File: src/rtl/simmem_release_scheduler.sv
// Release scheduler for one response bank: serialises the multi-hot release-enable vector into
// single valid/ready offers using a round-robin pick, and confirms each accepted release.
module simmem_release_scheduler #(
    parameter int unsigned Capa = 16,
    parameter int unsigned IidW = $clog2(Capa),
    parameter int unsigned CntW = 32
) (
    input  logic            clk_i,
    input  logic            rst_ni,
    input  logic [Capa-1:0] release_en_mhot_i,
    input  logic            rsp_ready_i,
    output logic            rsp_valid_o,
    output logic [Capa-1:0] release_iid_onehot_o,
    output logic [IidW-1:0] release_iid_o,
    output logic [Capa-1:0] released_iid_onehot_o,
    output logic [CntW-1:0] release_cnt_o
);

    localparam logic [0:0] StIdle  = 1'b0;
    localparam logic [0:0] StOffer = 1'b1;

    logic [0:0]      state_q, state_d;
    logic [Capa-1:0] grant_q, grant_d;
    logic [IidW-1:0] rr_q, rr_d;
    logic [CntW-1:0] cnt_q, cnt_d;

    logic            offering;
    logic            handshake;
    logic [IidW-1:0] grant_idx;
    logic [IidW-1:0] rr_next;
    logic [IidW-1:0] search_start;
    logic [Capa-1:0] eligible;
    logic [Capa-1:0] pick_onehot;
    logic            pick_found;

    assign offering  = (state_q == StOffer);
    assign handshake = offering && rsp_ready_i;

    always_comb begin
        grant_idx = '0;
        for (int i = 0; i < Capa; i++) begin
            if (grant_q[i]) begin
                grant_idx = grant_idx | IidW'(i);
            end
        end
    end

    // Capa is a power of two, so the increment wraps Capa-1 -> 0 by itself.
    assign rr_next = grant_idx + IidW'(1);

    // While offering, the pick only matters on a handshake, where the just-granted IID must
    // not win again even if its enable is still high.
    assign search_start = offering ? rr_next : rr_q;
    assign eligible     = offering ? (release_en_mhot_i & ~grant_q) : release_en_mhot_i;

    // Single-cycle rotating priority search starting at search_start.
    always_comb begin
        logic [IidW-1:0] idx;
        pick_onehot = '0;
        pick_found  = 1'b0;
        idx         = '0;
        for (int i = 0; i < Capa; i++) begin
            idx = search_start + IidW'(i);
            if (!pick_found && eligible[idx]) begin
                pick_onehot[idx] = 1'b1;
                pick_found       = 1'b1;
            end
        end
    end

    always_comb begin
        state_d = state_q;
        grant_d = grant_q;
        rr_d    = rr_q;
        cnt_d   = cnt_q;
        case (state_q)
            StIdle: begin
                if (pick_found) begin
                    grant_d = pick_onehot;
                    state_d = StOffer;
                end
            end
            StOffer: begin
                if (rsp_ready_i) begin
                    cnt_d = cnt_q + CntW'(1);
                    rr_d  = rr_next;
                    if (pick_found) begin
                        grant_d = pick_onehot;
                    end else begin
                        grant_d = '0;
                        state_d = StIdle;
                    end
                end
            end
            default: begin
                grant_d = '0;
                state_d = StIdle;
            end
        endcase
    end

    always_ff @(posedge clk_i or negedge rst_ni) begin
        if (!rst_ni) begin
            state_q <= StIdle;
            grant_q <= '0;
            rr_q    <= '0;
            cnt_q   <= '0;
        end else begin
            state_q <= state_d;
            grant_q <= grant_d;
            rr_q    <= rr_d;
            cnt_q   <= cnt_d;
        end
    end

    assign rsp_valid_o           = offering;
    assign release_iid_onehot_o  = offering ? grant_q : '0;
    assign release_iid_o         = offering ? grant_idx : '0;
    assign released_iid_onehot_o = handshake ? grant_q : '0;
    assign release_cnt_o         = cnt_q;

endmodule

File: config.mk
export PLATFORM = asap7
export DESIGN_NAME = simmem_release_scheduler
export DESIGN_NICKNAME = d
export VERILOG_FILES = /design/src/rtl/simmem_release_scheduler.sv
export SDC_FILE = /design/constraint.sdc
export NUM_CORES = 1
export LEC_CHECK = 0
export BUFFER_PORTS_ARGS = -buffer_cell BUFx2_ASAP7_75t_R
export CAP_MARGIN = 20
export CORE_AREA = 1.5 1.5 15.7 15.9
export CORNER = WC
export CTS_BUF_LIST = BUFx8_ASAP7_75t_R
export CTS_CLUSTER_DIAMETER = 40
export CTS_CLUSTER_SIZE = 12
export DETAILED_ROUTE_END_ITERATION = 12
export DIE_AREA = 0 0 17.2 17.4
export GPL_ROUTABILITY_DRIVEN = 0
export PLACE_DENSITY = 0.84
export SETUP_SLACK_MARGIN = 30.0
export SLEW_MARGIN = 20
export SYNTH_ARGS = -nofsm -noshare
export SYNTH_HDL_FRONTEND = slang
export SYNTH_SLANG_ARGS = --single-unit
File: constraint.sdc
# times in ps, capacitances in fF
create_clock -name clk_i -period 1140 [get_ports clk_i]
set_clock_uncertainty 5 [all_clocks]
set_input_delay 114 -clock clk_i [delete_from_list [all_inputs] [get_ports clk_i]]
set_output_delay 114 -clock clk_i [all_outputs]
set_load 0.5 [all_outputs]
== Yosys cells after proc, flatten, opt, wreduce, memory -nomap -nowiden ==
Cells that the tools add are included.
W data, S select, Z words.
Storage, ports and cells
  flip-flop bits (word level): 53
  latch bits: 0
  memory bits (writable): 0
  bits in read-only memories: 0
  output and inout bits: 69
  memories: 0
Cells by class
  add/subtract/negate cells: 17
  multiply operators: 0
  divide/modulo/power cells: 0
  $lt $le $gt $ge: 32
  equality and inequality tests: 2
  shift operators: 0
  mux-type cells: 123
  bitwise logic cells: 18
  reduce and logical (&&, ||, !) cells: 49
Operator list (count)
  $mux W16: 22
  $or A16 B16 Y16: 15
  $lt A4 B5 Y1 const B: 16
  $bmux W1 S4: 16
  $demux W1 S4: 16
  $ge A4 B1 Y1 const B: 16
  $mux W1: 51
  $mux W4: 10
  $add A32 B1 Y32 const B: 1
  $add A4 B4 Y4 const B: 8
  $logic_and A1 B1 Y1: 32
  $pmux W16 S2: 1
  $add A4 B3 Y4 const B: 4
  $and A16 B16 Y16: 1
  $not A16 Y16: 1
  $logic_not A1 Y1: 15
  $mux W3: 4
  $add A4 B1 Y4 const B: 2
  $add A4 B2 Y4 const B: 2
  $mux W2: 2
  $ne A2 B2 Y1 const B: 2
  $reduce_and A2 Y1: 2
  $pmux W1 S2: 1
  $not A1 Y1: 1

== Longest topological paths before layout ==
Gate-level depths: netlist of the first run.
  word-level depth: 68
  depth in mapped cells: 18
  mapped depth without buffers: 13

== Least setup slack after synthesis of the first run ==
Ideal clock, no wire load.
  path kind: input to register
  start: input rsp_ready_i
  end: register cnt_q[31] (netlist: release_cnt_o[31])
  setup time: 34.2 ps
  arrival time: 930.2 ps
  required time: 1100.8 ps
  slack: 170.6 ps
  stages: 14
  path buffers: 1
  cell sequence: BUFx3 -> INVx1 -> OR5x1 -> OR4x1 -> OR5x1 -> OR4x1 -> OR3x1 -> OR4x1 -> OR3x1 -> OR4x1 -> OR3x1 -> OR2x2 -> NOR2x1 -> XNOR2x2
Between the ends
  cells in the longest elaborated chain, start to end: 1
RTL lines
  start, declared: RTL line 11  | input logic rsp_ready_i,
  $reduce_and A2 Y1 (no line)
  end signal, assigned: RTL line 112  | cnt_q <= cnt_d;
  end, declared: RTL line 25  | logic [CntW-1:0] cnt_q, cnt_d;
No other way between the ends.
A chain may end at the register's enable or synchronous reset.

== Worst setup path in the final report of the first run ==
  start: register grant_q[14]
  end: register grant_q[12]
Between the ends
  cells in the longest elaborated chain, start to end: 55
RTL lines
  start, declared: RTL line 23  | logic [Capa-1:0] grant_q, grant_d;
  start signal, assigned: RTL line 110  | grant_q <= grant_d;
  parallel branches: the longest is 55 deep, another holds $lt A4 B5 Y1
Parallel ways; which one is timed is not known. The select of a mux whose other input is x is not followed.

==> run_results.csv, run 1 <==
group,metric,value,unit
grt,track_usage,0.108,
critical_path,start_kind,"register",
timing,rsz0062_at_grt,"no",
yosys,synth_compound_area_frac,0.316,
yosys,synth_top_area_frac,0.197,
yosys,yosysTopAreaCell,"DFFASRHQNx1",
floorplan,start_util,0.514,
floorplan,core.rowCount,52,
yosys,synth-adder-area-share,0,
power,p_leak,1230,nW
placed_design,pre_cts_slack,78.8,ps
cts,ctsLongestPathBuffers,2,
job,cap_violations,0,
power,clkPwrFrac,0.094,
drt,drt-initial-drc-count,300,
floorplan,die_area,299,µm²
drt,ant_nets,0,
yosys,yosys_most_used_dff,"DFFASRHQNx1",
critical_path,required,1178,ps
yosys,ys_seq_area_frac,0.197,
grt,grt_pass1_wl,4.30,mm
placed_design,placed_cells,1020,
yosys,syn_inst,828,
timing,whs,52.5,ps
power,p_sw,0.141,mW
floorplan,die_w,17.2,µm
cells_and_area,n_fill_cell,1035,
grt,grt_busiest_layer,"M2",
yosys,synth_cell_types,36,
placed_design,dp_hpwl,2.12,mm
timing,max_freq,933,MHz
timing,hold_viol_final,0,
cts,clk_transition_reported_paths,28,ps
grt,grt_max_degree,45,
power,p_sw_frac,0.483,
cells_and_area,multi_input_area,75.0,µm²
cells_and_area,areaGrowthSynthToFinish,9.23,%
timing,finalCritPeriodShare,0.940,
cts,worstSkewPairLatency,71,ps
yosys,syn_area,102,µm²
cells_and_area,n_antenna_cell,0,
grt,grt_use_m4,0.0247,
cts,root_buffer,"BUFx8",
yosys,synth.area.top_cells,"DFFASRHQNx1, AND2x2, XNOR2x2",
cts,ctsHoldBuffers,0,
cts,cts_tree,"built",
yosys,synth_comb_area_leader,"simple AND/OR/NAND/NOR gates",
yosys,ys_top_cells_by_count,"AND2x2, AND3x1, BUFx2",
power,power.density,2610,nW/µm²
timing,finalSetupTns,0,ps
cts,cts.htree.levels,2,
timing,setup_ws,68.4,ps
timing,tightest_slew,224,ps
power,p_comb_frac,0.698,
critical_path,crit_fanout,16,
placed_design,port_buffers,87,
critical_path,crit_path_end_kind,"register",
critical_path,path_common_cell,"AND4x1",
cts,numCtsBuffers,5,
timing,setup_violations,0,
drt,vias_per_cell,9.35,
critical_path,slowest_delay,137,ps
critical_path,cpLargestDelayFamily,"compound AO/OA/AOI/OAI gates",
timing,min_period,1072,ps
grt,m2_usage,0.259,
grt,m3_usage,0.222,
cells_and_area,regArea,20.1,µm²
power,internal-power,0.149,mW
timing,relSlewSlack,0.300,
floorplan,ios,88,
cts,cts_resized,0,
yosys,yosys_register_bits,53,
critical_path,crit_chain,"AND4x1 > AO22x1 > XNOR2x2 > OA21x2 > OR3x1 > OA211x2 > AO211x2 > AOI22x1 > AND3x1 > AND4x1 > AO32x1 > AO221x1 > OA31x2",
hold_path,hp-class,"in2async",
drt,dr.pass1.iters,6,
yosys,yosys_warnings,1,
run_status,status,"completed",
timing,drv_slew,0,
yosys,async_flop_share,1.00,
drt,wirelength,2.84,mm
yosys,synth_most_common_cell,"AND2x2",
drt,wire_per_inst,2.76,µm
yosys,synth-simple-area-share,0.348,
critical_path,arrival,1110,ps
drt,drc_errors,0,
floorplan,fp.dieH,17.4,µm
cells_and_area,layoutNonFillerInstCount,1030,
critical_path,path_buf_inv,0,
critical_path,critical_path_class,"reg2reg",
yosys,synth_xor_area_frac,0.0707,
cells_and_area,nNetsFinal,944,
critical_path,crit_path_top_delay_cell,"AND4x1",
floorplan,core,199,µm²
cts,cts.sinks,53,
yosys,synth.avg_cell_area,0.123,µm²
grt,grt_remaining_overflow,0,
cts,postCtsSetupRepairBufs,0,
cells_and_area,drive_gt1_frac,0.367,
power,max-vdd-ir-drop,1060,µV
drt,vias,9632,
power,seqPwrFrac,0.208,
grt,grt_pass1_vias,7938,
## power by group through the flow
stage / Combinational, mW / Sequential (mW) / Clock (mW)
floorplan: 0.168 / 0.0592 / 0
detailed placement: 0.198 / 0.0614 / 0
finish: 0.203 / 0.0607 / 0.0274
global placement: 0.197 / 0.0609 / 0
global route: 0.210 / 0.0614 / 0.0287
CTS: 0.199 / 0.0606 / 0.0276
## layout make-up
cell class                 instances  area share
timing repair buffer             108      0.0735
inverter                          39      0.0154
tie                               53      0.0208
tap                              104      0.0272
clock buffer                       5     0.00785
multi-input combinational        665       0.673
clock inverter                     3     0.00235
sequential                        53       0.180
## cells in the final DEF (no fill, tap or decap), drive strengths merged, types with 32 or more instances in the layout
| cell | n |
|---|---|
| NAND2 | 41 |
| AND3 | 65 |
| TIEHI | 53 |
| OA21 | 32 |
| AND2 | 83 |
| OR3 | 34 |
| AO221 | 33 |
| NOR2 | 34 |
| XNOR2 | 45 |
| AND4 | 44 |
| AO32 | 47 |
| BUF | 113 |
| INV | 42 |
| DFFASRHQN | 53 |
## sequential cells by signal, summed over array words and instances (netlist names)
name / cells
grant_q: 16
release_cnt_o: 32
rr_q: 4
rsp_valid_o: 1
## per-layer routing
metal  routed length [µm]  share of wire
M2                    874           0.31
M3                   1380           0.49
M4                    528           0.19
M5                     57          0.020
M6                      1        0.00035
M7                      0              0
## path summary, 6_finish.rpt
path | start | end | slack, ps | cells past startpoint
max | grant_q[14]$_DFFE_PN0P_ | grant_q[12]$_DFFE_PN0P_ | 68 | 13
min | rst_ni | release_cnt_o[28]$_DFFE_PN0P_ | 52 | 1
max reg2reg | grant_q[14]$_DFFE_PN0P_ | grant_q[12]$_DFFE_PN0P_ | 68 | 13
min reg2reg | rr_q[3]$_DFFE_PN0P_ | rr_q[3]$_DFFE_PN0P_ | 100 | 2
max in group asynchronous | rst_ni | grant_q[10]$_DFFE_PN0P_ | 887 | 4
min in group clk_i | rr_q[3]$_DFFE_PN0P_ | rr_q[3]$_DFFE_PN0P_ | 100 | 2
## logic make-up after synthesis
group	count (synthesis)
AO/OA/AOI/OAI	240
XOR/XNOR	45
AND/OR/NAND/NOR	380
buffers and inverters	109
flip-flops	53
other	1
## worst register-to-register path: cells and delay by family (launching register included)
| kind | cells | stage delay (ps) |
|---|---|---|
| compound gates | 8 | 450 |
| xor+xnor | 1 | 70 |
| flops | 1 | 135 |
| simple gates | 4 | 384 |
## stage by stage
stage / utilization / instance area, µm² / total power [mW]
after floorplan: - / 104 / 0.227
after global placement: 0.554 / 110 / 0.258
after detailed placement: 0.554 / 110 / 0.260
after CTS: 0.559 / 111 / 0.287
after global routing: 0.561 / 111 / 0.300
final: 0.561 / 111 / 0.291
Note: power is estimated with default switching activity, not from simulation.
==> run 2: changes to the inputs <==
- CELL_PAD_IN_SITES_DETAIL_PLACEMENT: unset -> 1
- CELL_PAD_IN_SITES_GLOBAL_PLACEMENT: unset -> 1
- CORE_AREA: 1.5 1.5 15.7 15.9 -> 1.5 1.5 17.6 17.8
- DIE_AREA: 0 0 17.2 17.4 -> 0 0 19.1 19.3
- PLACE_DENSITY: 0.84 -> 0.83
==> run 2 against run 1 <==
- total power rose by 2.0%
- via count fell by 0.63%
- non-clock buffer count rose by 3
- register-to-register slack got worse by 13 ps
- worst setup slack got worse by 13 ps
- clock-buffer cell count did not move
- cell area rose by 0.75%
- largest cell class unchanged
- sequential power fell by 1%
- flip-flop and latch count did not move
- worst hold slack improved by 21 ps
- first-iteration DRC count fell by 11%
- die area rose by 23%
==> run_results.csv, run 2 (synthesis results as in run 1) <==
group,metric,value,unit
run_status,status,"completed",
timing,rsz0062_at_grt,"no",
cells_and_area,nNetsFinal,947,
cts,cts_tree,"built",
drt,ant_nets,0,
cells_and_area,areaGrowthSynthToFinish,10.0,%
cts,numCtsBuffers,5,
cts,cts.sinks,53,
placed_design,port_buffers,87,
grt,grt_pass1_wl,4.77,mm
timing,min_period,1085,ps
timing,finalCritPeriodShare,0.952,
grt,grt_max_degree,33,
power,max-vdd-ir-drop,1740,µV
critical_path,crit_chain,"AND3x1 > NAND2x1 > XNOR2x2 > OA211x2 > XNOR2x2 > OA211x2 > OR3x1 > AO21x1 > NOR3x1 > BUFx2 > AND4x1 > AO221x1 > OR4x1 > OA31x2",
cts,root_buffer,"BUFx8",
critical_path,r2r_cells,14,
floorplan,ios,88,
hold_path,hp-class,"in2async",
cells_and_area,largest_reg_flops,32,
timing,max_freq,922,MHz
timing,finalSetupTns,0,ps
drt,dr.pass1.iters,4,
timing,setup_violations,0,
drt,vias,9571,
cells_and_area,drive_gt1_frac,0.371,
critical_path,cpLargestDelayFamily,"simple AND/OR/NAND/NOR gates",
grt,grt_pass1_vias,8366,
cts,ctsLongestPathBuffers,2,
power,power.density,2650,nW/µm²
critical_path,r2r_setup_slack,55,ps
timing,relSlewSlack,0.348,
timing,hold_viol_final,0,
floorplan,start_util,0.400,
floorplan,die_area,369,µm²
critical_path,start_kind,"register",
critical_path,crit_path_top_delay_cell,"DFFASRHQNx1",
cts,clk_transition_reported_paths,31,ps
floorplan,core.rowCount,59,
critical_path,crit_path_start,"grant_q[15]$_DFFE_PN0P_",
grt,grt_remaining_overflow,0,
critical_path,critical_path_class,"reg2reg",
critical_path,crit_path_end_kind,"register",
job,cap_violations,0,
drt,wire_per_inst,3.06,µm
critical_path,slowest_delay,132,ps
cts,worstSkewPairLatency,73,ps
cells_and_area,n_antenna_cell,0,
placed_design,dp_hpwl,2.43,mm
power,finalPower,0.297,mW
critical_path,rr_startpoint,"grant_q[15]$_DFFE_PN0P_",
cells_and_area,final_common_cell,"BUFx2",
floorplan,die_w,19.1,µm
cts,ctsHoldBuffers,0,
cts,cts.htree.levels,2,
timing,drv_slew,0,
critical_path,crit_fanout,19,
power,p_leak,1240,nW
cells_and_area,final_cell_mix,"BUFx2, AND2x2, AND3x1, DFFASRHQNx1, TIEHIx1",
critical_path,required,1179,ps
drt,drt-initial-drc-count,266,
critical_path,critPathCapture,"grant_q[5]$_DFFE_PN0P_",
critical_path,path_depth,14,
drt,drc_errors,0,
critical_path,rr_endpoint,"grant_q[5]$_DFFE_PN0P_",
floorplan,fp.dieH,19.3,µm
critical_path,path_buf_inv,1,
timing,tightest_slew,209,ps
floorplan,core,255,µm²
drt,wirelength,3.20,mm
critical_path,arrival,1124,ps
grt,track_usage,0.0998,
drt,vias_per_cell,9.14,
[run 2: per-layer routing]
| metal | global-route usage | routed length (µm) |
|---|---|---|
| M7 | 0 | 0 |
| M6 | 0 | 0 |
| M5 | 0.0255 | 111 |
| M4 | 0.0262 | 425 |
| M3 | 0.206 | 1560 |
| M2 | 0.226 | 1110 |
[run 2: final cells by class]
type / count / area (µm²)
Sequential cell: 53 / 20.1
Tie cell: 53 / 2.32
Multi-Input combinational cell: 665 / 75.0
Timing Repair Buffer: 111 / 8.27
Clock buffer: 5 / 0.875
Fill cell: 1692 / 143
Clock inverter: 3 / 0.583
Inverter: 39 / 1.72
Tap cell: 118 / 3.44
[run 2: worst min-delay path by stage]
| stage | to | startpoint | slack [ps] |
|---|---|---|---|
| after floorplan | grant_q[0]$_DFFE_PN0P_ | rst_ni | 81 |
| after global placement | rr_q[3]$_DFFE_PN0P_ | rr_q[3]$_DFFE_PN0P_ | 99 |
| after detailed placement | rr_q[0]$_DFFE_PN0P_ | rr_q[0]$_DFFE_PN0P_ | 101 |
| after CTS | release_cnt_o[1]$_DFFE_PN0P_ | rst_ni | 74 |
| after global routing | release_cnt_o[1]$_DFFE_PN0P_ | rst_ni | 75 |
| final | release_cnt_o[3]$_DFFE_PN0P_ | rst_ni | 73 |
[run 2: power by group]
group	total (mW)	internal [mW]	switching, mW
Clock	0.0295	0.0135	0.0159
Combinational	0.208	0.0881	0.119
Sequential	0.0598	0.0490	0.0106
[run 2: per-stage QoR]
step           std cells  hold slack (ps)  cell area [µm²]   util  worst slack, ps
2_1_floorplan        880             80.8              104      -              171
4_1_cts             1044             73.7              112  0.439             45.8
3_3_place_gp        1036             98.9              111  0.433             74.0
6_report            1047             73.0              112  0.440             55.1
3_5_place_dp        1036              101              111  0.433             50.2
5_1_grt             1047             75.3              112  0.440             40.0
[run 2: repair_timing]
action	CTS	global route
setup buffers	0	3
endpoints found under the setup margin	0	10
resized for setup	0	2
==> run 3: changes to the inputs <==
- REMOVE_ABC_BUFFERS: unset -> 1
- clock period: 1140 -> 1110 ps (I/O delays scaled with it)
==> run 3 against run 2 <==
- die area unchanged
- clock-buffer cell count unchanged
- largest cell class unchanged
- largest power group unchanged
- global-route usage about the same
- fmax increased by 3.4%
- via count increased by 1.5%
==> run_results.csv, run 3 (synthesis results as in run 1) <==
group,metric,value,unit
timing,hold_viol_final,0,
critical_path,crit_path_start,"grant_q[7]$_DFFE_PN0P_",
cts,root_buffer,"BUFx8",
cells_and_area,multi_input_area,75.0,µm²
critical_path,crit_path_end_kind,"register",
critical_path,rr_endpoint,"grant_q[4]$_DFFE_PN0P_",
critical_path,crit_chain,"AND3x1 > NAND2x1 > XNOR2x2 > OA211x2 > XNOR2x2 > OA211x2 > OR3x1 > AO21x1 > NOR3x1 > AND4x1 > AO32x2 > BUFx2 > NAND2x1 > OA31x2",
timing,finalSetupTns,0,ps
timing,max_freq,954,MHz
cells_and_area,drive_gt1_frac,0.373,
critical_path,r2r_cells,14,
cells_and_area,areaGrowthSynthToFinish,10.1,%
floorplan,ios,88,
cts,cts.htree.levels,2,
floorplan,die_area,369,µm²
timing,rsz0062_at_grt,"no",
drt,wire_per_inst,3.06,µm
drt,ant_nets,0,
timing,setup_ws,61.3,ps
cts,ctsLongestPathBuffers,2,
critical_path,crit_fanout,23,
cells_and_area,final_core_util,0.440,
power,p_leak,1240,nW
critical_path,crit_path_top_delay_cell,"DFFASRHQNx1",
cts,cts.sinks,53,
drt,vias,9712,
critical_path,r2r_setup_slack,61,ps
hold_path,hp-class,"in2async",
drt,drt-initial-drc-count,304,
cells_and_area,n_antenna_cell,0,
cells_and_area,nNetsFinal,950,
placed_design,dp_hpwl,2.42,mm
floorplan,start_util,0.400,
floorplan,core.rowCount,59,
cells_and_area,final_common_cell,"BUFx2",
cts,worstSkewPairLatency,71,ps
cells_and_area,largest_reg_flops,32,
drt,drc_errors,0,
floorplan,core,255,µm²
timing,finalCritPeriodShare,0.945,
power,power.density,2700,nW/µm²
cells_and_area,final_cell_mix,"BUFx2, AND2x2, AND3x1, DFFASRHQNx1, TIEHIx1",
cts,cts_tree,"built",
grt,grt_pass1_wl,4.76,mm
placed_design,port_buffers,87,
critical_path,critPathCapture,"grant_q[4]$_DFFE_PN0P_",
floorplan,die_w,19.1,µm
drt,vias_per_cell,9.25,
drt,dr.pass1.iters,4,
critical_path,critical_path_class,"reg2reg",
cells_and_area,n_fill_cell,1676,
floorplan,fp.dieH,19.3,µm
placed_design,pre_cts_slack,58.0,ps
grt,grt_max_degree,39,
cts,clk_transition_reported_paths,29,ps
timing,drv_slew,0,
power,max-vdd-ir-drop,1240,µV
job,cap_violations,0,
timing,tightest_slew,226,ps
timing,setup_violations,0,
cts,postCtsSetupRepairBufs,0,
cells_and_area,regArea,20.1,µm²
grt,grt_remaining_overflow,0,
cts,numCtsBuffers,5,
grt,grt_pass1_vias,8340,
drt,wirelength,3.22,mm
grt,track_usage,0.0995,
critical_path,slowest_delay,124,ps
critical_path,required,1171,ps
critical_path,rr_startpoint,"grant_q[7]$_DFFE_PN0P_",
timing,relSlewSlack,0.294,
critical_path,arrival,1109,ps
timing,min_period,1049,ps
critical_path,start_kind,"register",
run_status,status,"completed",
## run 3: stage by stage
step / power [mW] / cells / cell area (µm²) / hold slack (ps)
CTS: 0.301 / 1050 / 112 / 66.9
floorplan: 0.221 / 810 / 99.1 / 77.8
detailed placement: 0.273 / 1042 / 111 / 101
global placement: 0.270 / 1042 / 111 / 99.0
finish: 0.304 / 1050 / 112 / 65.3
global route: 0.314 / 1050 / 112 / 68.5
## run 3: worst min-delay path by stage
stage,from,endpoint,slack (ps),depth (start not counted)
finish,rst_ni,release_cnt_o[26]$_DFFE_PN0P_,65,1
global route,rst_ni,release_cnt_o[25]$_DFFE_PN0P_,69,1
CTS,rst_ni,release_cnt_o[26]$_DFFE_PN0P_,67,1
detailed placement,rr_q[3]$_DFFE_PN0P_,rr_q[3]$_DFFE_PN0P_,101,2
global placement,rr_q[0]$_DFFE_PN0P_,rr_q[0]$_DFFE_PN0P_,99,2
floorplan,rst_ni,grant_q[0]$_DFFE_PN0P_,78,0
## run 3: final cells by class
| class | count | area share |
|---|---|---|
| tie | 53 | 0.0206 |
| tap | 118 | 0.0306 |
| clock buffer | 5 | 0.00779 |
| clock inverter | 3 | 0.00402 |
| inverter | 39 | 0.0153 |
| sequential | 53 | 0.179 |
| multi-input combinational | 665 | 0.668 |
| timing repair buffer | 114 | 0.0751 |
## run 3: where the power goes
| part | total, mW | switching (mW) | internal [mW] | leakage, nW |
|---|---|---|---|---|
| clock network | 0.0283 | 0.0152 | 0.0131 | 20.2 |
| logic | 0.215 | 0.122 | 0.0916 | 1090 |
| registers | 0.0605 | 0.0100 | 0.0504 | 129 |
## run 3: routing by layer
metal	routed length, µm	GRT usage	up-vias
M1	-	-	3373
M2	1080	0.233	5294
M3	1560	0.204	926
M4	451	0.0196	109
M5	116	0.0238	6
M6	1	0.000332	4
M7	6	0.00140	-
## run 3: repair_timing
item,CTS,global route
hold buffers,0,0
gates resized for setup,0,2
setup endpoints to repair,0,6
## run 3: critical path, delay by kind of cell (launching register included)
kind                   cells  cell delay [ps]
AND/OR/NAND/NOR            6              295
buffers and inverters      1               78
AO/OA/AOI/OAI              5              364
XOR/XNOR                   2              163
flip-flops                 1              124
